### config.mk
export PLATFORM = ihp-sg13g2
export DESIGN_NAME = fetch_unit_flat
export DESIGN_NICKNAME = d
export VERILOG_FILES = /design/src/rtl/fetch_pkg.sv /design/src/rtl/fetch_unit_if.sv /design/src/rtl/fetch_fifo.sv /design/src/rtl/fetch_unit.sv /design/src/flat_wrapper.sv
export SDC_FILE = /design/constraint.sdc
export NUM_CORES = 1
export LEC_CHECK = 0
export BUFFER_PORTS_ARGS = -buffer_cell sg13g2_buf_4
export CAP_MARGIN = 20
export CORE_AREA = 30 30 553 426
export CTS_CLUSTER_DIAMETER = 100
export CTS_CLUSTER_SIZE = 6
export DETAILED_ROUTE_END_ITERATION = 8
export DIE_AREA = 0 0 583 456
export PLACE_DENSITY_LB_ADDON = 0.08
export SLEW_MARGIN = 20
export SYNTH_ARGS = -nofsm -noshare
export SYNTH_HDL_FRONTEND = slang
export SYNTH_SLANG_ARGS = --single-unit
### constraint.sdc
create_clock -name clk -period 2.7 [get_ports clk]
set_clock_uncertainty 0.05 [all_clocks]
set_input_delay 0.54 -clock clk [delete_from_list [all_inputs] [get_ports clk]]
set_output_delay 0.54 -clock clk [all_outputs]
set_load 0.1 [all_outputs]
### src/rtl/fetch_pkg.sv
// fetch_pkg: shared widths and the instruction-buffer entry type for the
// fetch unit.
//   XLEN          - address width
//   ILEN          - instruction width
//   fetch_entry_t - packed {pc, inst} pair held in the instruction buffer
//   align_pc()    - clears bits [1:0] so a fetch address is word aligned
package fetch_pkg;

    localparam int unsigned XLEN = 64;
    localparam int unsigned ILEN = 32;

    typedef struct packed {
        logic [XLEN-1:0] pc;
        logic [ILEN-1:0] inst;
    } fetch_entry_t;

    function automatic logic [XLEN-1:0] align_pc(input logic [XLEN-1:0] pc);
        return pc & ~XLEN'(3);
    endfunction

endpackage

### src/rtl/fetch_unit_if.sv
// fetch_unit_if: instruction-memory and execute-stage handshakes of the
// fetch unit.
//   imem_req_*     - fetch request to memory (valid/ready, address)
//   imem_rsp_*     - in-order response from memory (valid, data)
//   redirect_*     - single-cycle fetch redirect (valid, target pc)
//   inst_*         - instruction stream to execute (valid/ready, data, pc)
// Modports: master = fetch unit side, slave = memory / execute side.
interface fetch_unit_if;
    import fetch_pkg::*;

    logic            imem_req_valid;
    logic            imem_req_ready;
    logic [XLEN-1:0] imem_req_addr;
    logic            imem_rsp_valid;
    logic [ILEN-1:0] imem_rsp_data;
    logic            redirect_valid;
    logic [XLEN-1:0] redirect_pc;
    logic            inst_valid;
    logic            inst_ready;
    logic [ILEN-1:0] inst_data;
    logic [XLEN-1:0] inst_pc;

    modport master (
        output imem_req_valid, imem_req_addr, inst_valid, inst_data, inst_pc,
        input  imem_req_ready, imem_rsp_valid, imem_rsp_data,
               redirect_valid, redirect_pc, inst_ready
    );

    modport slave (
        input  imem_req_valid, imem_req_addr, inst_valid, inst_data, inst_pc,
        output imem_req_ready, imem_rsp_valid, imem_rsp_data,
               redirect_valid, redirect_pc, inst_ready
    );

endinterface

### src/rtl/fetch_fifo.sv
// fetch_fifo: synchronous FIFO of fetch_entry_t with flush.
//   clk, rst     - clock, asynchronous active-high reset
//   i_flush      - empties the FIFO; wins over push and pop
//   i_push       - write i_push_data (accepted when not full, or full with pop)
//   i_pop        - drop the head (ignored when empty)
//   o_head       - current head, zero when empty
//   o_full       - DEPTH entries held
//   o_empty      - no entries held
//   o_count      - number of entries held
module fetch_fifo
    import fetch_pkg::*;
#(
    parameter int unsigned DEPTH = 4
) (
    input  logic                     clk,
    input  logic                     rst,
    input  logic                     i_flush,
    input  logic                     i_push,
    input  fetch_entry_t             i_push_data,
    input  logic                     i_pop,
    output fetch_entry_t             o_head,
    output logic                     o_full,
    output logic                     o_empty,
    output logic [$clog2(DEPTH):0]   o_count
);

    localparam int unsigned AW = $clog2(DEPTH);

    fetch_entry_t  r_mem [DEPTH];
    logic [AW-1:0] r_wptr;
    logic [AW-1:0] r_rptr;
    logic [AW:0]   r_count;
    logic          w_push;
    logic          w_pop;

    always_comb begin
        o_full  = (r_count == (AW+1)'(DEPTH));
        o_empty = (r_count == '0);
        w_pop   = i_pop && !o_empty;
        w_push  = i_push && (!o_full || w_pop);
        o_count = r_count;
        o_head  = o_empty ? '0 : r_mem[r_rptr];
    end

    always_ff @(posedge clk or posedge rst) begin
        if (rst) begin
            r_wptr  <= '0;
            r_rptr  <= '0;
            r_count <= '0;
        end else if (i_flush) begin
            r_wptr  <= '0;
            r_rptr  <= '0;
            r_count <= '0;
        end else begin
            if (w_push) r_wptr <= r_wptr + 1'b1;
            if (w_pop)  r_rptr <= r_rptr + 1'b1;
            r_count <= r_count + (AW+1)'(w_push) - (AW+1)'(w_pop);
        end
    end

    always_ff @(posedge clk) begin
        if (w_push && !i_flush) r_mem[r_wptr] <= i_push_data;
    end

endmodule

### src/rtl/fetch_unit.sv
// fetch_unit: sequential instruction fetch with an in-order response buffer
// and redirect support.
//   clk, rst       - clock, asynchronous active-high reset
//   bus (master)   - imem request/response, redirect and instruction stream
// Parameters:
//   RESET_PC       - first fetch address after reset
//   FIFO_DEPTH     - buffer entries and maximum outstanding requests
//                    (power of 2, >= 2)
module fetch_unit
    import fetch_pkg::*;
#(
    parameter logic [XLEN-1:0] RESET_PC   = 64'h0,
    parameter int unsigned     FIFO_DEPTH = 4
) (
    input  logic          clk,
    input  logic          rst,
    fetch_unit_if.master  bus
);

    localparam int unsigned AW = $clog2(FIFO_DEPTH);
    localparam int unsigned CW = AW + 1;

    logic [XLEN-1:0] r_fetch_pc;
    logic [CW-1:0]   r_outstanding;
    logic [CW-1:0]   r_drop_count;
    logic [XLEN-1:0] r_aq_mem [FIFO_DEPTH];
    logic [AW-1:0]   r_aq_wptr;
    logic [AW-1:0]   r_aq_rptr;

    logic            w_redirect;
    logic [XLEN-1:0] w_redirect_pc;
    logic [CW:0]     w_inflight;
    logic            w_req_valid;
    logic            w_req_fire;
    logic            w_rsp;
    logic            w_rsp_drop;
    logic            w_rsp_keep;
    logic            w_inst_pop;
    logic [CW-1:0]   w_outstanding_next;
    fetch_entry_t    w_push_entry;
    fetch_entry_t    w_head;
    logic            w_fifo_full;
    logic            w_fifo_empty;
    logic [CW-1:0]   w_fifo_count;

    always_comb begin
        w_redirect    = bus.redirect_valid;
        w_redirect_pc = align_pc(bus.redirect_pc);
        // Every outstanding request reserves a buffer slot, so a response
        // always finds room.
        w_inflight    = {1'b0, r_outstanding} + {1'b0, w_fifo_count};
        w_req_valid   = !rst && !w_redirect && !w_fifo_full &&
                        (w_inflight < (CW+1)'(FIFO_DEPTH));
        w_req_fire    = w_req_valid && bus.imem_req_ready;
        // A response with nothing outstanding is stale and ignored.
        w_rsp         = bus.imem_rsp_valid && (r_outstanding != '0);
        w_rsp_drop    = w_rsp && (r_drop_count != '0);
        // In a redirect cycle the flush discards this write.
        w_rsp_keep    = w_rsp && !w_rsp_drop;
        w_inst_pop    = !w_fifo_empty && bus.inst_ready;
        w_outstanding_next = r_outstanding + CW'(w_req_fire) - CW'(w_rsp);
        w_push_entry.pc   = r_aq_mem[r_aq_rptr];
        w_push_entry.inst = bus.imem_rsp_data;
    end

    always_ff @(posedge clk or posedge rst) begin
        if (rst) begin
            r_fetch_pc    <= align_pc(RESET_PC);
            r_outstanding <= '0;
            r_drop_count  <= '0;
            r_aq_wptr     <= '0;
            r_aq_rptr     <= '0;
        end else begin
            r_outstanding <= w_outstanding_next;
            if (w_redirect) begin
                // Everything still in flight after this cycle belongs to the
                // old path; the address queue is emptied since those
                // responses are never written.
                r_fetch_pc   <= w_redirect_pc;
                r_drop_count <= w_outstanding_next;
                r_aq_wptr    <= '0;
                r_aq_rptr    <= '0;
            end else begin
                if (w_req_fire) begin
                    r_fetch_pc <= r_fetch_pc + XLEN'(4);
                    r_aq_wptr  <= r_aq_wptr + 1'b1;
                end
                if (w_rsp_drop) r_drop_count <= r_drop_count - 1'b1;
                if (w_rsp_keep) r_aq_rptr <= r_aq_rptr + 1'b1;
            end
        end
    end

    always_ff @(posedge clk) begin
        if (w_req_fire) r_aq_mem[r_aq_wptr] <= r_fetch_pc;
    end

    fetch_fifo #(
        .DEPTH (FIFO_DEPTH)
    ) u_inst_fifo (
        .clk         (clk),
        .rst         (rst),
        .i_flush     (w_redirect),
        .i_push      (w_rsp_keep),
        .i_push_data (w_push_entry),
        .i_pop       (w_inst_pop),
        .o_head      (w_head),
        .o_full      (w_fifo_full),
        .o_empty     (w_fifo_empty),
        .o_count     (w_fifo_count)
    );

    assign bus.imem_req_valid = w_req_valid;
    assign bus.imem_req_addr  = r_fetch_pc;
    assign bus.inst_valid     = !w_fifo_empty;
    assign bus.inst_data      = w_head.inst;
    assign bus.inst_pc        = w_head.pc;

endmodule

### src/flat_wrapper.sv
// flat-port wrapper written by rule: the top's interface ports become plain ports
module fetch_unit_flat import fetch_pkg::*;
#(
    parameter logic [XLEN-1:0] RESET_PC   = 64'h0,
    parameter int unsigned     FIFO_DEPTH = 4
)
  (clk, rst, bus_imem_req_valid, bus_imem_req_addr, bus_inst_valid, bus_inst_data, bus_inst_pc, bus_imem_req_ready, bus_imem_rsp_valid, bus_imem_rsp_data, bus_redirect_valid, bus_redirect_pc, bus_inst_ready);
  fetch_unit_if bus_i ();
  input  logic clk;
  input  logic rst;
  output wire logic [$bits(bus_i.imem_req_valid)-1:0] bus_imem_req_valid;
  output wire logic [$bits(bus_i.imem_req_addr)-1:0] bus_imem_req_addr;
  output wire logic [$bits(bus_i.inst_valid)-1:0] bus_inst_valid;
  output wire logic [$bits(bus_i.inst_data)-1:0] bus_inst_data;
  output wire logic [$bits(bus_i.inst_pc)-1:0] bus_inst_pc;
  input wire logic [$bits(bus_i.imem_req_ready)-1:0] bus_imem_req_ready;
  input wire logic [$bits(bus_i.imem_rsp_valid)-1:0] bus_imem_rsp_valid;
  input wire logic [$bits(bus_i.imem_rsp_data)-1:0] bus_imem_rsp_data;
  input wire logic [$bits(bus_i.redirect_valid)-1:0] bus_redirect_valid;
  input wire logic [$bits(bus_i.redirect_pc)-1:0] bus_redirect_pc;
  input wire logic [$bits(bus_i.inst_ready)-1:0] bus_inst_ready;
  assign bus_imem_req_valid = bus_i.imem_req_valid;
  assign bus_imem_req_addr = bus_i.imem_req_addr;
  assign bus_inst_valid = bus_i.inst_valid;
  assign bus_inst_data = bus_i.inst_data;
  assign bus_inst_pc = bus_i.inst_pc;
  assign bus_i.imem_req_ready = bus_imem_req_ready;
  assign bus_i.imem_rsp_valid = bus_imem_rsp_valid;
  assign bus_i.imem_rsp_data = bus_imem_rsp_data;
  assign bus_i.redirect_valid = bus_redirect_valid;
  assign bus_i.redirect_pc = bus_redirect_pc;
  assign bus_i.inst_ready = bus_inst_ready;
  fetch_unit #(.RESET_PC(RESET_PC), .FIFO_DEPTH(FIFO_DEPTH)) u_core (.clk(clk), .rst(rst), .bus(bus_i));
endmodule
; ---- After elaboration in Yosys (flattened, before gate mapping)
; Memory sizes are Yosys's and may differ from the RTL's.
; Cells that the tools add are included.
[totals]
n_memories = 2
ram_bits = 640
output_inout_bits = 162
register_bits = 81
word_cells = 66
[memory_table]
columns = memory, words, word_bits, rd, rd_ports_with_merged_regs, write_ports, line
row1 = u_core.u_inst_fifo.r_mem, 4, 96, 1, 0, 1, fetch_fifo.sv:29  ; fetch_entry_t r_mem [DEPTH];
row2 = u_core.r_aq_mem, 4, 64, 1, 0, 1, fetch_unit.sv:26  ; logic [XLEN-1:0] r_aq_mem [FIFO_DEPTH];
[classes]
add_sub_neg = 11
n_reduce_logical = 25
eq_ne = 1
order_cmp = 1
n_mux = 18
[ops]
columns = operator, count
row1 = $mux 64, 2
row2 = $mux 96, 1
row3 = $add 64x3->64 const B, 1
row4 = $mux 2, 8
row5 = $logic_and 1x1->1, 11
row6 = $reduce_bool 2->1, 5
row7 = $mux 3, 3
row8 = $add 2x1->2 const B, 4
row9 = $add 3x1->3, 2
row10 = $reduce_bool 3->1, 2
row11 = $sub 3x1->3, 2
row12 = $logic_not 1->1, 5
row13 = $add 3x3->4, 1
row14 = $lt 4x3->1 const B, 1
row15 = $mux 1, 4
row16 = $eq 3x3->1 const B, 1
row17 = $logic_not 3->1, 1
row18 = $sub 3x1->3 const B, 1
row19 = $logic_or 1x1->1, 1

; ---- Logic depth before layout (Yosys ltp)
; Gate-level depths: netlist of the first run.
[depth]
ltp_word = 9
mapped_depth = 10
depth_no_buf = 5

; ---- Hierarchy
; Synthesis of the first run repeated with hierarchy kept, for this count alone.
[hier_totals]
cells_unflattened = 2340
area_unflattened_um2 = 60708.7
[modules_own_cells]
columns = mod, n_inst, seq_area_each_um2, area_each_um2, cells_per_inst
row1 = fetch_fifo, 1, 19154.6, 32553.9, 1097
row2 = fetch_unit, 1, 15676.4, 28154.8, 1243

; ---- Worst setup path before layout of the first run
; Ideal clock, no wire load.
[synth_timing]
path_type = register to output
start = register u_core.u_inst_fifo.r_rptr[0]
end = output port bus_inst_pc[54]
required_time_ps = 2110
stages_incl_launch_ff = 6
setup_slack_ps = 579
arrival_time_ps = 1531
cell_sequence = dfrbpq_1 -> buf_1 -> buf_2 -> buf_2 -> mux4_1 -> nor2b_1
[synth_via]
elab_chain_len = 2
[synth_rtl]
columns = item, line
row1 = "start, declared", fetch_fifo.sv:31  ; logic [AW-1:0] r_rptr;
row2 = "start signal, assigned", fetch_fifo.sv:56  ; if (w_pop) r_rptr <= r_rptr + 1'b1;
row3 = $mem_v2 4x96, n/a
row4 = $mux 96, fetch_fifo.sv:42  ; o_head = o_empty ? '0 : r_mem[r_rptr];
row5 = "end, declared", flat_wrapper.sv:15  ; output wire logic [$bits(bus_i.inst_pc)-1:0] bus_inst_pc;
; No other way between the ends.

; ---- Worst setup path in the final report of the first run
[layout_timing]
start = register u_core.u_inst_fifo.r_rptr[0]
end = output port bus_inst_pc[2]
; The elaborated chain is that of the path after synthesis.

==> results of run 1 <==
## critical path, delay by kind of cell (launching register included)
kind / cells / cell delay, ns
and+or+nand+nor: 1 / 0.18
muxes: 1 / 0.26
buffers and inverters: 3 / 0.66
DFF: 1 / 0.32
## area by class of cell
cell class	instances	area, um2
timing repair buffer	581	6410
clock inverter	2	16.3
sequential	703	34400
tie	628	4560
clock buffer	177	8030
fill	12359	129000
inverter	39	212
multi-input combinational	1345	23100
## cells in the mapped netlist, types with 16 or more instances
master / instances / area, um2
and3_1: 17 / 216
mux2_1: 641 / 11600
a22oi_1: 20 / 217
nor2b_1: 118 / 1070
buf_8: 65 / 1530
dfrbpq_1: 703 / 34400
a21oi_1: 18 / 163
nor2_1: 27 / 196
o21ai_1: 68 / 617
nand3_1: 46 / 417
or4_1: 16 / 232
buf_2: 43 / 390
mux4_1: 156 / 5940
buf_4: 52 / 755
buf_1: 84 / 610
inv_1: 39 / 212
nand2_1: 73 / 530
nand4_1: 38 / 414
## per-layer routing
layer	vias to the layer above	track usage, %	part of all wire (%)
Metal5	-	0	0
Metal3	120	11.8	47
Metal1	10843	-	-
Metal4	0	0.0247	0.65
Metal2	9487	15.6	52
## sequential cells by signal, indices dropped and copies added (netlist names)
register,cells
u_core.r_aq_mem,248
u_core.u_inst_fifo.r_wptr,2
u_core.r_drop_count,3
u_core.u_inst_fifo.r_mem,376
u_core.u_inst_fifo.o_count,3
u_core.r_aq_rptr,2
u_core.r_aq_wptr,2
u_core.u_inst_fifo.r_rptr,2
u_core.bus.imem_req_addr,62
u_core.r_outstanding,3
## worst max path at each step
stage                                            start                            to  slack (ns)  cells past startpoint
after floorplan                                    rst  u_core.bus.imem_req_addr[10]        0.53                      1
after global placement     u_core.bus.imem_req_addr[2]  u_core.bus.imem_req_addr[56]        0.14                      5
after detailed placement   u_core.bus.imem_req_addr[2]  u_core.bus.imem_req_addr[51]        0.12                      5
after CTS                  u_core.bus.imem_req_addr[2]  u_core.bus.imem_req_addr[51]        0.05                      5
after global routing      u_core.u_inst_fifo.r_rptr[0]                bus_inst_pc[2]       0.007                      5
final                     u_core.u_inst_fifo.r_rptr[0]                bus_inst_pc[2]        0.26                      5
## what timing repair did
action,4_1_cts,5_1_grt
pin swaps,0,2
setup buffers,0,1
resized for setup,3,0
hold buffers,0,0
endpoints found under the setup margin,39,4
gates cloned,0,0
## report_power, final
part / internal [mW] / switching [mW]
combinational: 2.99 / 2.65
clock: 9.52 / 3.95
sequential: 16.8 / 0.745
## kinds of logic after synthesis
family / synth area share [%]
AOI/OAI and AO/OA: 1.85
buffers and inverters: 6.09
xor gates and xnor gates: 0.569
DFF: 56.2
and+or+nand+nor: 6.47
other: 0.0237
muxes: 28.8
==> impl_metrics.py, run 1 <==
metrics = {
    "outcome": {
        "status": "finished with violations",
        "failed_checks": "max-fanout violations",
    },
    "worst_setup_path": {
        "critical_path_arrival_ns": 1.85,
        "slowest_stage": "dfrbpq_2",
        "cp-end-kind": "output port",
        "crit_type": "flop to output port",
        "crit_chain": "buf_8 > buf_1 > mux4_1 > nor2b_1 > buf_4",
        "required_ns": 2.11,
        "rr_startpoint": "u_core.bus.imem_req_addr[14]",
        "reg2reg_slack_ns": 0.47,
        "cp_max_fo": 7,
        "critical-path-max-stage-delay_ns": 0.32,
        "setup.worst_path.start_class": "flop",
        "reg2reg_depth": 7,
        "r2r_end": "u_core.bus.imem_req_addr[55]",
    },
    "cells_and_area": {
        "fin_util_pct": 37.3,
        "layout.nets": 3567,
        "stdcell_count": 3475,
        "areaGrowthSynthToFinish_pct": 25.3,
        "final_common_cell": "dfrbpq_1",
        "finish.instance_area_um2": 76700,
        "n_antenna_cell": 0,
        "layout_common_cells": "702 x dfrbpq_1, 641 x mux2_1, 624 x tiehi",
        "drive_gt1_share_pct": 15.3,
    },
    "drt": {
        "ant_nets": 0,
        "drc": 0,
        "vias": 20450,
        "wl_metal2_um": 73500,
        "wl_per_cell_um": 40.5,
        "wl_metal3_um": 66200,
        "viasPerCell": 5.88,
        "drt_iter0_drc": 679,
        "dr_wl_metal4_um": 908,
        "dr.pass1.iters": 4,
        "drt_wl_total_um": 141000,
    },
    "timing": {
        "maxSlewViolCount": 0,
        "fin_crit_sh_pct": 90.3,
        "tightest_slew_ns": 0.540,
        "timing.setup.tns_ns": 0,
        "period_minus_slack_ns": 2.44,
        "rsz0062_at_grt": "no",
        "max_slew_margin_pct": 78.5,
        "hold_viol": 0,
        "fmax_mhz": 410,
        "timing.hold.ws_ns": 0.245,
        "setup_viol": 0,
        "drv_fanout": 1,
        "timing.final.ws_setup_ns": 0.262,
    },
    "pwr": {
        "ir_worst_vdd_uv": 11800,
        "power.density_nw_per_um2": 478,
        "p_total_mw": 36.7,
        "p_leak_nw": 8630,
    },
    "clock_tree": {
        "h-tree-depth": 5,
        "cts_root_buf": "buf_16",
        "path_clk_slew_ns": 0.02,
        "clk_latency_ns": 0.41,
        "cts_inserted_buffers": 167,
        "cts_tree": "built",
        "cts_num_sinks": 703,
        "clockBufferDepth": 4,
    },
    "floorplan": {
        "initial_core_util_pct": 29.8,
        "floorplan.rows": 104,
        "ioPinCount": 264,
        "dieArea_um2": 266000,
        "tap-cell-count": 0,
        "core_um2": 205000,
        "die_h_um": 456,
        "die_x_um": 583,
    },
    "yosys": {
        "yosys_register_bits": 703,
        "ys.flop_type": "dfrbpq_1",
        "synth.avg_cell_area_um2": 26.2,
        "ys.warnings.count": 1,
        "synth_area_um2": 61200,
        "synthCells": 2338,
        "ys_types": 38,
        "yosysSeqAreaShare_pct": 56.2,
    },
    "placement": {
        "io_buffers": 257,
        "dpl.cell_count": 3295,
        "gp_congestion": 0.491,
        "postPlaceCellArea_um2": 68700,
        "dp_worst_setup_slack_ns": 0.115,
        "dpl.hpwl_um": 108000,
    },
    "min_path": {
        "min_path_cells": 3,
        "hold_start": "bus_redirect_pc[9]",
        "hp-class": "primary input to flop",
        "min_to": "u_core.bus.imem_req_addr[9]",
    },
    "global_routing": {
        "grt_use_total_pct": 6.78,
        "grt_max_degree": 17,
        "globalRouteOverflowTotal": 0,
        "antenna_found_initial": 0,
        "grt_first_pass_wirelength_um": 200000,
        "grt_pass1_vias": 23018,
    },
    "flow_run": {
        "max_cap_viol_count": 0,
    },
}
Note: power is estimated with default switching activity, not from simulation.
==> inputs of run 2 (changes only) <==
- CORE_AREA: 30 30 553 426 -> 30 30 419 325
- DIE_AREA: 0 0 583 456 -> 0 0 449 355
- SYNTH_HIERARCHICAL: default -> 1
==> impl_metrics.py, run 2 <==
metrics = {
    "outcome": {
        "status": "finished with violations",
        "failed_checks": "max-fanout violations",
    },
    "global_routing": {
        "grt_pass1_vias": 23072,
        "grt_use_total_pct": 9.63,
        "globalRouteOverflowTotal": 0,
        "antenna_found_initial": 0,
        "grt_max_degree": 17,
        "grt_first_pass_wirelength_um": 180000,
    },
    "timing": {
        "setup_viol": 0,
        "rsz0062_at_grt": "no",
        "hold_viol": 0,
        "timing.setup.tns_ns": 0,
        "max_slew_margin_pct": 78.0,
        "fin_crit_sh_pct": 88.6,
        "tightest_slew_ns": 0.552,
        "maxSlewViolCount": 0,
        "fmax_mhz": 418,
        "drv_fanout": 1,
        "period_minus_slack_ns": 2.39,
        "timing.final.ws_setup_ns": 0.308,
    },
    "cells_and_area": {
        "regArea_um2": 34800,
        "multi_input_area_um2": 22900,
        "areaGrowthSynthToFinish_pct": 26.8,
        "n_antenna_cell": 0,
        "layout_common_cells": "711 x dfrbpq_1, 632 x tiehi, 621 x mux2_1",
        "regMostFlops": "u_core/u_inst_fifo/r_mem",
        "final_common_cell": "dfrbpq_1",
        "layout.nets": 3592,
        "fill_cells": 4738,
        "drive_gt1_share_pct": 14.6,
        "largest_reg_flops": 384,
    },
    "clock_tree": {
        "postCtsSetupBuffers": 0,
        "ctsResizeCount": 0,
        "h-tree-depth": 5,
        "path_clk_slew_ns": 0.02,
        "cts_root_buf": "buf_16",
        "cts_inserted_buffers": 168,
        "clockBufferDepth": 4,
        "cts_tree": "built",
        "hold_buffers": 0,
        "clk_latency_ns": 0.40,
        "cts_num_sinks": 711,
    },
    "pwr": {
        "p_sw_mw": 8.65,
        "p_leak_nw": 2910,
        "power_frac_clock_pct": 33.6,
        "switching_share_pct": 21.8,
        "comb_power_share_pct": 19.2,
        "seqPwrFrac_pct": 47.2,
        "ir_worst_vdd_uv": 8330,
        "power.density_nw_per_um2": 516,
        "power.internal_mw": 31.0,
    },
    "floorplan": {
        "floorplan.rows": 77,
        "core_um2": 113000,
        "die_x_um": 449,
        "tap-cell-count": 0,
        "dieArea_um2": 159000,
        "initial_core_util_pct": 53.7,
        "ioPinCount": 264,
        "die_h_um": 355,
    },
    "worst_setup_path": {
        "cp-end-kind": "output port",
        "rr_startpoint": "u_core/bus.imem_req_addr[13]",
        "reg2reg_slack_ns": 0.49,
        "setup.worst_path.start_class": "flop",
        "crit_type": "flop to output port",
        "r2r_end": "u_core/bus.imem_req_addr[47]",
        "critical_path_arrival_ns": 1.80,
        "required_ns": 2.11,
        "reg2reg_depth": 6,
        "cp_max_fo": 8,
    },
    "drt": {
        "drc": 0,
        "drt_wl_total_um": 120000,
        "drt_iter0_drc": 838,
        "wl_metal2_um": 65500,
        "wl_per_cell_um": 34.4,
        "dr_wl_metal4_um": 1940,
        "dr.pass1.iters": 4,
        "vias": 20840,
        "viasPerCell": 5.96,
        "ant_nets": 0,
        "wl_metal3_um": 52900,
    },
    "placement": {
        "gp_congestion": 0.521,
        "dp_worst_setup_slack_ns": 0.288,
        "io_buffers": 259,
        "dpl.hpwl_um": 92000,
    },
    "min_path": {
        "hp-class": "flop to flop",
        "min_path_cells": 2,
        "hold_start": "u_core/r_aq_mem[3][21]",
        "min_to": "u_core/r_aq_mem[3][21]",
    },
    "yosys": {
        "synth_top_area_share_pct": 57.4,
        "synthTopCellsByArea": "dfrbpq_1 57%, mux2_1 19%, mux4_1 9.9%, nor2b_1 1.7%, buf_1 1.4%",
        "synth_compound_area_share_pct": 2.20,
        "yosys_register_bits": 711,
        "synthMuxAreaShare_pct": 28.6,
        "ys.flop_type": "dfrbpq_1",
        "yosys.area.top_type": "dfrbpq_1",
        "synth_most_common_cell": "dfrbpq_1",
        "synthCells": 2340,
        "yosysSeqAreaShare_pct": 57.4,
        "synth_comb_area_leader": "multiplexers",
        "ys_types": 39,
        "synth.avg_cell_area_um2": 25.9,
        "synth_simple_gate_area_share_pct": 6.35,
        "ys.warnings.count": 5,
        "ys_top_cells_by_count": "711 x dfrbpq_1, 621 x mux2_1, 158 x mux4_1",
        "synth_area_um2": 60700,
        "synth_xor_area_share_pct": 0.574,
    },
    "flow_run": {
        "max_cap_viol_count": 0,
    },
}
run 2: cell count changes in the layout (fill, tap and decap cells not counted), moves of 9 or more:
cell,previous run,this run
nor3_1,10,22
mux2_1,641,621
buf_2,50,37
a22oi_1,20,30
nand3b_1,6,16
nand2_1,73,91
a21oi_1,18,32
nor2_1,27,39
nand4_1,38,29
nand2b_1,4,21
or4_1,16,2
and3_1,17,7
dfrbpq_1,702,711
run 2: how the worst max path moves through the flow:
stage	startpoint	to	slack, ns	cells after the start
after global placement	bus_imem_rsp_valid	u_core/u_inst_fifo/r_mem[2][69]	0.31	9
after floorplan	rst	u_core/bus.imem_req_addr[10]	0.65	1
after detailed placement	bus_imem_rsp_valid	u_core/u_inst_fifo/r_mem[2][72]	0.29	9
after global routing	u_core/u_inst_fifo/r_rptr[0]	bus_inst_data[31]	0.09	5
final	u_core/u_inst_fifo/r_rptr[0]	bus_inst_data[31]	0.31	5
after CTS	u_core/u_inst_fifo/r_rptr[0]	bus_inst_data[31]	0.15	5
run 2: cell families (layout without fill, tap and decap cells):
kind of cell,after synthesis,in the layout
xor+xnor,24,24
flops,711,711
simple gates,421,421
mux,783,783
compound gates,137,137
other cells,3,642
buf+inv,261,780
run 2: power by group through the flow:
stage | logic [mW] | registers [mW] | clock network, mW
floorplan | 5.65 | 18.7 | 0
global placement | 7.53 | 18.7 | 0
detailed placement | 7.65 | 18.8 | 0
CTS | 7.71 | 18.7 | 13.4
global route | 8.13 | 18.9 | 13.9
finish | 7.63 | 18.7 | 13.3
run 2: stage by stage:
stage	std cells	hold slack [ns]	power [mW]	cell area [um2]	utilization, %
2_1_floorplan	2979	0.212	24.4	65300	-
3_3_place_gp	3320	0.224	26.2	68900	61.0
3_5_place_dp	3320	0.227	26.5	68900	61.0
4_1_cts	3498	0.183	39.9	77000	68.1
5_1_grt	3498	0.186	40.9	77000	68.1
6_report	3498	0.235	39.7	77000	68.1
run 2: area by class of cell:
class / instances / area share [%]
inverters: 37 / 0.262
flip-flops and latches: 711 / 45.3
repair buffers: 565 / 8.19
multi-input cells: 1365 / 29.8
tie cells: 642 / 6.05
clock buffers: 178 / 10.5
run 2: per-layer routing:
metal / track usage (%) / vias to the layer above / part of all wire [%]
Metal2: 23.7 / 9666 / 54
Metal1: - / 10874 / -
Metal3: 15.4 / 295 / 44
Metal4: 0.166 / 5 / 1.6
Metal5: 0 / - / 0.046
run 2: worst max-delay path, stage by stage (launching register included):
cell and delay (ns):
dfrbpq_1 0.35, buf_1 0.24, buf_2 0.27, mux4_1 0.32
nor2b_1 0.09, buf_4 0.14
